[src/rtl/pc_redirect_unit.sv]
// IF-stage program counter with EX-resolved redirects, memory-wait holding and squash control.
// Redirects that arrive during an instruction-memory wait are parked until memory releases.
module pc_redirect_unit #(
  parameter logic [31:0] ResetPc  = 32'h0000_0000,
  parameter int unsigned CntWidth = 16
) (
  input  logic                clk_i,
  input  logic                reset_i,
  input  logic                pc_sel_i,
  input  logic                ex_valid_i,
  input  logic [31:0]         branch_target_i,
  input  logic                stall_i,
  input  logic                imem_busywait_i,
  output logic [31:0]         pc_o,
  output logic [31:0]         pc_plus4_o,
  output logic                imem_read_o,
  output logic                flush_o,
  output logic                misalign_o,
  output logic [CntWidth-1:0] redirect_count_o
);

  typedef enum logic [1:0] {
    StBoot,
    StRun,
    StPend
  } state_e;

  state_e              state_q, state_d;
  logic [31:0]         pc_q, pc_d;
  logic [31:0]         pend_q, pend_d;
  logic [CntWidth-1:0] cnt_q, cnt_d;
  logic                mis_q, mis_d;
  logic                imem_read_q;

  logic        redir;
  logic        redir_taken;
  logic [31:0] target_aligned;

  assign redir          = pc_sel_i & ex_valid_i;
  // Redirects seen while booting are dropped entirely.
  assign redir_taken    = redir & (state_q != StBoot);
  assign target_aligned = {branch_target_i[31:2], 2'b00};

  always_comb begin
    state_d = state_q;
    pc_d    = pc_q;
    pend_d  = pend_q;
    flush_o = 1'b0;
    unique case (state_q)
      StBoot: begin
        state_d = StRun;
      end
      StRun: begin
        if (redir) begin
          flush_o = 1'b1;
          if (imem_busywait_i) begin
            pend_d  = target_aligned;
            state_d = StPend;
          end else begin
            pc_d = target_aligned;
          end
        end else if (!imem_busywait_i && !stall_i) begin
          pc_d = pc_q + 32'd4;
        end
      end
      StPend: begin
        if (redir) begin
          flush_o = 1'b1;
          pend_d  = target_aligned;
        end
        // On release the word memory returns belongs to the old path, so squash it.
        if (!imem_busywait_i) begin
          flush_o = 1'b1;
          pc_d    = redir ? target_aligned : pend_q;
          state_d = StRun;
        end
      end
      default: begin
        state_d = StBoot;
      end
    endcase
    if (reset_i) begin
      flush_o = 1'b0;
    end
  end

  always_comb begin
    cnt_d = cnt_q;
    if (redir_taken && (cnt_q != {CntWidth{1'b1}})) begin
      cnt_d = cnt_q + CntWidth'(1);
    end
    mis_d = mis_q | (redir_taken & (branch_target_i[1:0] != 2'b00));
  end

  always_ff @(posedge clk_i) begin
    if (reset_i) begin
      state_q     <= StBoot;
      pc_q        <= ResetPc;
      pend_q      <= 32'h0000_0000;
      cnt_q       <= '0;
      mis_q       <= 1'b0;
      imem_read_q <= 1'b0;
    end else begin
      state_q     <= state_d;
      pc_q        <= pc_d;
      pend_q      <= pend_d;
      cnt_q       <= cnt_d;
      mis_q       <= mis_d;
      imem_read_q <= (state_d != StBoot);
    end
  end

  assign pc_o             = pc_q;
  assign pc_plus4_o       = pc_q + 32'd4;
  assign imem_read_o      = imem_read_q;
  assign misalign_o       = mis_q;
  assign redirect_count_o = cnt_q;

endmodule

[config.mk]
export PLATFORM = asap7
export DESIGN_NAME = pc_redirect_unit
export DESIGN_NICKNAME = d
export VERILOG_FILES = /design/src/rtl/pc_redirect_unit.sv
export SDC_FILE = /design/constraint.sdc
export NUM_CORES = 1
export LEC_CHECK = 0
export ABC_CLOCK_PERIOD_IN_PS = 272
export BUFFER_PORTS_ARGS = -buffer_cell BUFx2_ASAP7_75t_R
export CORE_ASPECT_RATIO = 0.5
export CORE_MARGIN = 0.5
export CORE_UTILIZATION = 45
export CORNER = BC
export DETAILED_ROUTE_END_ITERATION = 10
export HOLD_SLACK_MARGIN = 15.0
export PLACE_DENSITY = 0.72
export SYNTH_ARGS = -nofsm -noshare
export SYNTH_HDL_FRONTEND = slang
export SYNTH_SLANG_ARGS = --single-unit
[constraint.sdc]
# times in ps, capacitances in fF
create_clock -name clk_i -period 272 [get_ports clk_i]
set_input_delay 13.6 -clock clk_i [delete_from_list [all_inputs] [get_ports clk_i]]
set_output_delay 13.6 -clock clk_i [all_outputs]
set_load 5 [all_outputs]
After elaboration in Yosys (flattened, before gate mapping)
Index checks and enable logic that the tools add are counted.
{"block": "totals", "wordCells": 48, "regBits": 84}
{"block": "op_classes", "add_sub_neg": 2, "n_reduce_logical": 11, "n_mux": 17, "eq_ne": 8, "bitwise": 4}
{"cell": "32-bit two-way mux", "count": 7}
{"cell": "32-bit case mux with 2 select lines", "count": 2}
{"cell": "32-bit by 3-bit adder with 32-bit output, second input constant", "count": 1}
{"cell": "16-bit by 1-bit adder with 16-bit output, second input constant", "count": 1}
{"cell": "16-bit != test, second input constant", "count": 1}
{"cell": "2-bit nonzero test", "count": 4}
{"cell": "2-bit two-way mux", "count": 3}
{"cell": "2-bit != test, second input constant", "count": 3}
{"cell": "3-bit != test, second input constant", "count": 2}
{"cell": "2-bit case mux with 3 select lines", "count": 1}
{"cell": "4-bit AND reduction", "count": 1}
{"cell": "1-bit AND", "count": 3}
{"cell": "1-bit two-way mux", "count": 3}
{"cell": "3-bit AND reduction", "count": 1}
{"cell": "2-bit by 1-bit equality test with 1-bit output, second input constant", "count": 1}
{"cell": "2-bit equality test, second input constant", "count": 1}
{"cell": "1-bit logical AND", "count": 2}
{"cell": "1-bit zero test", "count": 2}
{"cell": "2-bit zero test", "count": 1}
{"cell": "1-bit case mux with 2 select lines", "count": 1}
{"cell": "1-bit OR", "count": 1}

Depth between registers and ports, before layout
Gate-level depths: netlist (run 1).
{"block": "logic_depth", "ltp_word": 5, "ltp_mapped": 7}

Least setup slack after synthesis (run 1)
OpenSTA, ideal clock, no wires.
{"block": "synth_path", "kind": "flip-flop to flip-flop", "startpoint": "register pc_q[2] (netlist: pc_o[2])", "endpoint": "register pc_q[11] (netlist: pc_o[11])", "path_stages_with_launch": 7, "t_arrival_ps": 226.2, "n_path_buf": 1, "setup_slack_ps": 35.7, "required_time_ps": 261.9, "path_cell_list": "DFFHQNx1 OR5x1 BUFx6f OR3x1 XNOR2x1 AO222x2 OA211x2"}
{"block": "synth_between", "elab_chain_cells": 4}
{"element": "start, declared", "line": "29", "source": "logic [31:0] pc_q, pc_d;"}
{"element": "start signal, assigned", "line": "98", "source": "pc_q <= ResetPc;"}
{"element": "start signal, assigned", "line": "105", "source": "pc_q <= pc_d;"}
{"element": "32-bit by 3-bit adder with 32-bit output"}
{"element": "named net pc_plus4_o[11]", "line": "15", "source": "output logic [31:0] pc_plus4_o,"}
{"element": "32-bit two-way mux", "line": "62", "source": "end else if (!imem_busywait_i && !stall_i) begin"}
{"element": "32-bit two-way mux", "line": "54", "source": "if (redir) begin"}
{"element": "32-bit case mux with 2 select lines", "line": "49", "source": "unique case (state_q)"}
The timed path passes the listed nets, and every way through them passes these cells. The select of a mux whose other input is x is not followed.
A chain may end at the register's enable or synchronous reset.

Worst setup path after layout (run 1)
{"block": "layout_path", "startpoint": "register pc_q[6] (netlist: pc_o[6])", "endpoint": "output pc_plus4_o[19]"}
{"block": "layout_between", "elab_chain_cells": 1}
{"element": "32-bit by 3-bit adder with 32-bit output", "line": "114", "source": "assign pc_plus4_o = pc_q + 32'd4;"}
{"element": "end, declared", "line": "15"}
No other way between the ends.

==> out/qor_table.md, run 1 <==
| Metric | Reported | Unit |
|:---|:---|:---|
| Overflow left after global routing | 0 | - |
| Static leakage | 62.7 | nW |
| Post-synthesis sequential element count | 84 | - |
| Routed wire length | 1.81 | mm |
| Post-route M2 wirelength | 711 | um |
| Simple-gate share of the synthesized area | 24.4 | % |
| Achievable frequency | 3720 | MHz |
| Max layer used | M5 | - |
| Top cells by count, synth | INVx1_ASAP7_75t_R, DFFHQNx1_ASAP7_75t_R, OA21x2_ASAP7_75t_R, OA211x2_ASAP7_75t_R, NAND2x1_ASAP7_75t_R | - |
| Top area cells in the synthesized netlist | DFFHQNx1_ASAP7_75t_R, OA211x2_ASAP7_75t_R, OA21x2_ASAP7_75t_R, INVx1_ASAP7_75t_R, NAND2x1_ASAP7_75t_R | - |
| Setup clock skew after layout | 3.81 | ps |
| Layout Area Growth over Synthesis | 25.9 | % |
| Critical path startpoint category | flop | - |
| Portion of synthesized cell area occupied by the leading cell type | 33.0 | % |
| Worst Max-Slew Pin Slew | 86.4 | ps |
| Clock root buffer master | BUFx4_ASAP7_75t_R | - |
| Power per Cell Area | 11200 | nW/um2 |
| H-tree level count | 3 | - |
| Vias in the first global route | 5987 | - |
| Half-perimeter wire length of the detailed placement result | 1.24 | mm |
| Latest clock arrival within the worst-skew pair | 50 | ps |
| Remaining antenna violation count after routing | 0 | - |
| Ratio of final minimum period to clock period | 98.7 | % |
| Post-synthesis compound-gate area fraction | 27.5 | % |
| Synth unique cells | 33 | - |
| Worst reg2reg path startpoint | state_q[1] | - |
| Synthesized instance count | 612 | - |
| Top flip-flop cell by instance count after synthesis | DFFHQNx1_ASAP7_75t_R | - |
| Worst R2R End | pend_q[3] | - |
| Average routed wire per standard cell | 2.02 | um |
| Fin cells | 897 | - |
| Minimum hold slack | 17.3 | ps |
| Ratio of cells with drive above 1 in the final layout | 52.7 | % |
| Final hold violation count | 0 | - |
| Largest fanout of any net on the critical path | 9 | - |
| Footprint of the flip-flops and latches | 24.5 | um2 |
| HP Start | branch_target_i[3] | - |
| Yosys warning total | 1 | - |
| Kind of end point of the critical path | output pin | - |
| Async SR Flop Fraction | 0 | % |
| Dpl cells | 775 | - |
| Area taken by multi-input logic gates | 42.6 | um2 |
| Post-synthesis cell area | 74.2 | um2 |
| Number of ports placed on the die boundary | 121 | - |
| Path category of the worst min-delay check | in -> reg | - |
| Total count of max-transition violations in the final report | 0 | - |
| Total via count in the routed design | 6601 | - |
| Number of nets produced by synthesis | 650 | - |
| Parity-gate share of the synthesized area counting xor and xnor cells | 5.21 | % |
| Clock transition at the registers of the reported paths | 22 | ps |
| Num rows | 33 | - |
| Area leader, netlist | DFFHQNx1_ASAP7_75t_R | - |
| Time the final worst path needs with I/O delays and setup | 268 | ps |
| Share of synthesized cell area in full adder, half adder and majority cells | 0 | % |
| Sequential area share after synthesis | 33.0 | % |
| CTS tree | built | - |
| Final setup violation count | 0 | - |
| Antenna Diode Count | 0 | - |
| Number of buffers added on ports | 120 | - |
| Die Span X | 19.2 | um |
| Mean post-synth cell area | 0.121 | um2 |
| Worst setup path category | reg -> out | - |
| Initial Utilization | 46.1 | % |
| Number of max-cap violations | 0 | - |
| Leading cell type by number of instances after synthesis | INVx1_ASAP7_75t_R | - |
| Rel. slew slack | 73.0 | % |
| Placeable core region | 161 | um2 |
| Detailed-router iteration count before antenna repair | 4 | - |
| Clock Sinks | 84 | - |
| Die ar. | 193 | um2 |
| Main combinational cell family by area after synthesis | compound AO/OA/AOI/OAI gates | - |
| DRC violation count after routing | 0 | - |
| Final #Nets | 866 | - |
| Data required, critical path | 258 | ps |
| Global-route wire length before repair | 2.82 | mm |
| Number of buffers created by CTS | 9 | - |
| Length in cells of the worst reg-to-reg path | 8 | - |
| Number of stages on the worst hold path | 5 | - |
| Routed wire length on M3 | 820 | um |
| Per-cell via count in the routed design | 7.36 | - |
| Die height | 10.1 | um |
| Worst-case vdd ir drop | 3.33 | mV |
| Hold path endpoint | pc_o[3] | - |
| Largest net degree at the start of global routing | 43 | - |
| Largest buffer count on any clock path | 2 | - |
| Share of the core filled with cells in the final layout | 58.0 | % |
| GRT Total Usage | 11.4 | % |
| Worst reg2reg setup slack | 37 | ps |
| First DRT Iteration DRCs | 174 | - |
| Status | complete, no violations | - |
| Arrival time worst endpoint | 255 | ps |
| Number of fill cells in the layout | 839 | - |
| Weighted congestion at the end of routability-driven global placement | 0.577 | - |
| M4 Wirelength | 225 | um |
-- layer usage --
metal / vias up / global-route usage, %
M3: 461 / 21.5
M1: 2569 / -
M2: 3472 / 27.8
M4: 99 / 3.90
M7: - / 0
M5: 0 / 2.59
M6: 0 / 0
-- where the power goes --
group	internal, mW	switching, mW	leakage, nW	total (mW)
Combinational	0.116	0.122	47.5	0.237
Sequential	0.487	0.0171	13.9	0.504
Clock	0.136	0.169	1.32	0.304
-- worst max-delay path, stage by stage (launching register included) --
cell and delay [ps]:
DFFHQNx1_ASAP7_75t_R 41, OR5x2_ASAP7_75t_R 50, OR3x2_ASAP7_75t_R 39, OR3x1_ASAP7_75t_R 30
XNOR2x2_ASAP7_75t_R 23, BUFx2_ASAP7_75t_R 19
-- worst max path at each step --
stage               cells past startpoint        endpoint     start  slack, ps
floorplan                               6        pc_o[11]   pc_o[2]         36
global placement                        6  pc_plus4_o[24]   pc_o[6]         40
detailed placement                      6  pc_plus4_o[24]   pc_o[6]         38
CTS                                     5  pc_plus4_o[31]  pc_o[15]       0.07
global route                            5  pc_plus4_o[19]  pc_o[10]       -0.1
finish                                  5  pc_plus4_o[19]   pc_o[6]          4
-- per-stage QoR --
stage / TNS [ps] / setup WS [ps] / power [mW] / instance area (um2)
after global routing: -0.126 / -0.126 / 1.07 / 93.5
after global placement: 0 / 39.7 / 0.726 / 83.6
after detailed placement: 0 / 38.4 / 0.727 / 83.6
after CTS: 0 / 0.0676 / 1.05 / 93.0
final: 0 / 3.52 / 1.05 / 93.5
after floorplan: 0 / 35.7 / 0.676 / 74.2
-- cell type report --
class / instances / area share [%]
timing repair buffer: 252 / 20.3
sequential: 84 / 26.3
inverter: 86 / 4.02
clock buffer: 11 / 1.48
clock inverter: 3 / 0.265
tap: 66 / 2.06
multi-input combinational: 395 / 45.6
-- cell families (layout without fill, tap and decap cells) --
| family | Yosys count | after routing |
|---|---|---|
| compound gates | 179 | 179 |
| xor+xnor | 24 | 24 |
| buf+inv | 133 | 352 |
| flops | 84 | 84 |
| simple gates | 192 | 192 |
-- repair_timing --
| action | 4_1_cts | 5_1_grt |
|---|---|---|
| pin swaps | 1 | 3 |
| resized for setup | 6 | 3 |
| setup buffers | 2 | 4 |
| hold endpoints to repair | 73 | 0 |
| hold buffers | 102 | 0 |
| setup endpoints to repair | 12 | 9 |
| cloned | 0 | 0 |
-- state kept, by name, summed over array words and instances, names as in the netlist --
signal and flops:
pc_o 32, pend_q 32, redirect_count_o 16, state_q 2, imem_read_o 1, misalign_o 1
-- cell usage in the layout, fill, tap and decap left out, types with 2 or more instances in the layout --
cell,count
AND3x1_ASAP7_75t_R,28
OA211x2_ASAP7_75t_R,49
OR4x1_ASAP7_75t_R,18
OR5x1_ASAP7_75t_R,2
AO222x2_ASAP7_75t_R,2
OAI21x1_ASAP7_75t_R,12
OA21x2_ASAP7_75t_R,53
NOR3x1_ASAP7_75t_R,6
BUFx12_ASAP7_75t_R,2
OR2x2_ASAP7_75t_R,6
INVx1_ASAP7_75t_R,86
OR3x2_ASAP7_75t_R,2
AOI221x1_ASAP7_75t_R,2
AO21x1_ASAP7_75t_R,21
BUFx2_ASAP7_75t_R,222
NAND3x1_ASAP7_75t_R,2
NOR2x1_ASAP7_75t_R,18
DFFHQNx1_ASAP7_75t_R,81
AND4x1_ASAP7_75t_R,11
BUFx6f_ASAP7_75t_R,3
OR3x1_ASAP7_75t_R,23
BUFx3_ASAP7_75t_R,27
DFFHQNx2_ASAP7_75t_R,3
BUFx4_ASAP7_75t_R,9
INVx3_ASAP7_75t_R,2
NAND2x1_ASAP7_75t_R,42
AO221x1_ASAP7_75t_R,9
XNOR2x2_ASAP7_75t_R,22
AND5x1_ASAP7_75t_R,4
AND2x2_ASAP7_75t_R,26
AO31x2_ASAP7_75t_R,2
AOI21x1_ASAP7_75t_R,10
AO32x1_ASAP7_75t_R,15
No activity file was read; power rests on OpenSTA's default activity.
==> run 2, diff against run 1 <==
--- a/config.mk
+++ b/config.mk
@@ -12,8 +12,10 @@
 export CORE_UTILIZATION = 45
 export CORNER = BC
 export DETAILED_ROUTE_END_ITERATION = 10
+export GPL_TIMING_DRIVEN = 1
 export HOLD_SLACK_MARGIN = 15.0
 export PLACE_DENSITY = 0.72
+export SETUP_SLACK_MARGIN = 5.0
 export SYNTH_ARGS = -nofsm -noshare
 export SYNTH_HDL_FRONTEND = slang
 export SYNTH_SLANG_ARGS = --single-unit
==> run 2 against run 1 <==
Effect of this change:
- combinational power is essentially flat
- via count grew 1.0%
- power grew 0.40%
- critical path type unchanged
==> out/qor_table.md, run 2 (synthesis results as in run 1) <==
| Metric | Reported | Unit | Change |
|:---|:---|:---|:---|
| Number of max-cap violations | 0 | - | unchanged |
| Path category of the worst min-delay check | in -> reg | - | unchanged |
| Final #Nets | 879 | - | was 866 |
| Antenna Diode Count | 0 | - | unchanged |
| Worst reg2reg setup slack | 39 | ps | was 37 ps |
| M4 Wirelength | 228 | um | was 225 um |
| Most common cell after layout, fill and taps aside | BUFx2_ASAP7_75t_R | - | unchanged |
| Worst Max-Slew Pin Slew | 99.8 | ps | was 86.4 ps |
| Number of fill cells in the layout | 840 | - | was 839 |
| Detailed-router iteration count before antenna repair | 4 | - | unchanged |
| Status | complete, no violations | - | unchanged |
| Area taken by multi-input logic gates | 42.7 | um2 | was 42.6 um2 |
| Data required, critical path | 258 | ps | about the same |
| Die ar. | 193 | um2 | unchanged |
| Global-route wire length before repair | 2.83 | mm | was 2.82 mm |
| Overflow left after global routing | 0 | - | unchanged |
| Layout Area Growth over Synthesis | 27.6 | % | was 25.9% |
| Placeable core region | 161 | um2 | unchanged |
| Clock transition at the registers of the reported paths | 20 | ps | was 22 ps |
| Final setup violation count | 0 | - | unchanged |
| Crit path capture | pc_plus4_o[19] | - | unchanged |
| DRC violation count after routing | 0 | - | unchanged |
| GRT Total Usage | 11.5 | % | was 11.4% |
| Die Span X | 19.2 | um | unchanged |
| Clock root buffer master | BUFx4_ASAP7_75t_R | - | unchanged |
| Achievable frequency | 3790 | MHz | was 3720 MHz |
| Setup tns final | 0 | ps | unchanged |
| Average routed wire per standard cell | 2.02 | um | about the same |
| Fin cells | 910 | - | was 897 |
| Number of buffers created by CTS | 9 | - | unchanged |
| Final hold violation count | 0 | - | unchanged |
| Kind of end point of the critical path | output pin | - | unchanged |
| Half-perimeter wire length of the detailed placement result | 1.24 | mm | unchanged |
| Power per Cell Area | 11100 | nW/um2 | was 11200 nW/um2 |
| H-tree level count | 3 | - | unchanged |
| Routed wire length on M3 | 844 | um | was 820 um |
| Commonest non-fill, non-tap cells in the layout | BUFx2_ASAP7_75t_R, INVx1_ASAP7_75t_R, DFFHQNx1_ASAP7_75t_R | - | unchanged |
| Ratio of cells with drive above 1 in the final layout | 53.3 | % | was 52.7% |
| Initial Utilization | 46.1 | % | unchanged |
| Number of buffers added on ports | 120 | - | unchanged |
| Largest fanout of any net on the critical path | 5 | - | was 9 |
| Worst reg2reg path startpoint | state_q[1] | - | unchanged |
| Post-route M2 wirelength | 710 | um | was 711 um |
| Num rows | 33 | - | unchanged |
| Clock Sinks | 84 | - | unchanged |
| Length in cells of the worst reg-to-reg path | 8 | - | unchanged |
| Per-cell via count in the routed design | 7.33 | - | was 7.36 |
| Setup repair after global routing missed its margin | true | - |  |
| Number of ports placed on the die boundary | 121 | - | unchanged |
| Arrival time worst endpoint | 250 | ps | was 255 ps |
| Setup clock skew after layout | 4.21 | ps | was 3.81 ps |
| Worst-case vdd ir drop | 3.34 | mV | was 3.33 mV |
| Dpl cells | 775 | - | unchanged |
| Total count of max-transition violations in the final report | 0 | - | unchanged |
| Latest clock arrival within the worst-skew pair | 50 | ps | about the same |
| Footprint of the flip-flops and latches | 24.6 | um2 | was 24.5 um2 |
| Rel. slew slack | 68.8 | % | was 73.0% |
| Static leakage | 64.8 | nW | was 62.7 nW |
| First DRT Iteration DRCs | 185 | - | was 174 |
| Beginning of the critical path | pc_o[5] | - | was pc_o[6] |
| Time the final worst path needs with I/O delays and setup | 264 | ps | was 268 ps |
| Worst R2R End | pend_q[3] | - | unchanged |
| Remaining antenna violation count after routing | 0 | - | unchanged |
| Total via count in the routed design | 6667 | - | was 6601 |
| Largest net degree at the start of global routing | 43 | - | unchanged |
| Largest buffer count on any clock path | 2 | - | unchanged |
| Routed wire length | 1.84 | mm | was 1.81 mm |
| Weighted congestion at the end of routability-driven global placement | 0.577 | - | unchanged |
| Critical path startpoint category | flop | - | unchanged |
| Vias in the first global route | 6012 | - | was 5987 |
| CTS tree | built | - | unchanged |
| Number of stages on the worst hold path | 5 | - | unchanged |
| Ratio of final minimum period to clock period | 96.9 | % | was 98.7% |
| Worst setup path category | reg -> out | - | unchanged |
| Total power consumption of the routed design | 1.05 | mW | about the same |
| Die height | 10.1 | um | unchanged |
run 2: critical path, stage by stage (launching register included):
cell and delay, ps:
DFFHQNx1_ASAP7_75t_R 41, OR5x2_ASAP7_75t_R 53, OR3x2_ASAP7_75t_R 35, OR3x1_ASAP7_75t_R 29
XNOR2x2_ASAP7_75t_R 23, BUFx2_ASAP7_75t_R 19
run 2: what timing repair did:
action / CTS / global route
setup buffers: 7 / 11
resized for setup: 8 / 5
gates cloned: 0 / 1
pin swaps: 2 / 7
hold buffers: 102 / 0
endpoints found under the setup margin: 17 / 9
endpoints found under the hold margin: 73 / 0
run 2: final cells by class:
type / count / area share, %
multi-input cells: 396 / 45.1
flip-flops and latches: 84 / 25.9
repair buffers: 264 / 21.3
inverters: 86 / 3.97
well taps: 66 / 2.03
clock buffers: 11 / 1.46
clock inverters: 3 / 0.262
run 2: worst min path at each step:
stage | start | end | slack [ps]
after global routing | branch_target_i[0] | misalign_o | 15
final | branch_target_i[3] | pc_o[3] | 17
after floorplan | branch_target_i[29] | pc_o[29] | 24
after global placement | branch_target_i[28] | pend_q[28] | 37
after detailed placement | branch_target_i[31] | pend_q[31] | 37
after CTS | branch_target_i[3] | pc_o[3] | 15
run 2: power breakdown:
| part | switching [mW] | leakage, nW | internal (mW) |
|---|---|---|---|
| Clock | 0.170 | 1.32 | 0.136 |
| Combinational | 0.123 | 49.5 | 0.118 |
| Sequential | 0.0166 | 13.9 | 0.487 |
| Total | 0.310 | 64.8 | 0.740 |
run 2: stage by stage:
step	cell area [um2]	util (%)	hold slack (ps)	setup slack, ps
2_1_floorplan	74.2	-	23.7	35.7
3_3_place_gp	83.6	51.8	37.2	39.7
3_5_place_dp	83.6	51.8	37.5	38.4
4_1_cts	93.6	58.1	15.3	6.67
5_1_grt	94.7	58.8	15.1	1.85
6_report	94.7	58.8	17.1	8.41
run 2: routing by layer:
metal	track usage (%)	vias up	share of wire (%)
M1	-	2596	-
M2	28.1	3504	39
M3	21.6	473	46
M4	3.80	92	12
M5	2.63	2	3.0
M6	0	0	0.16
M7	0	-	0
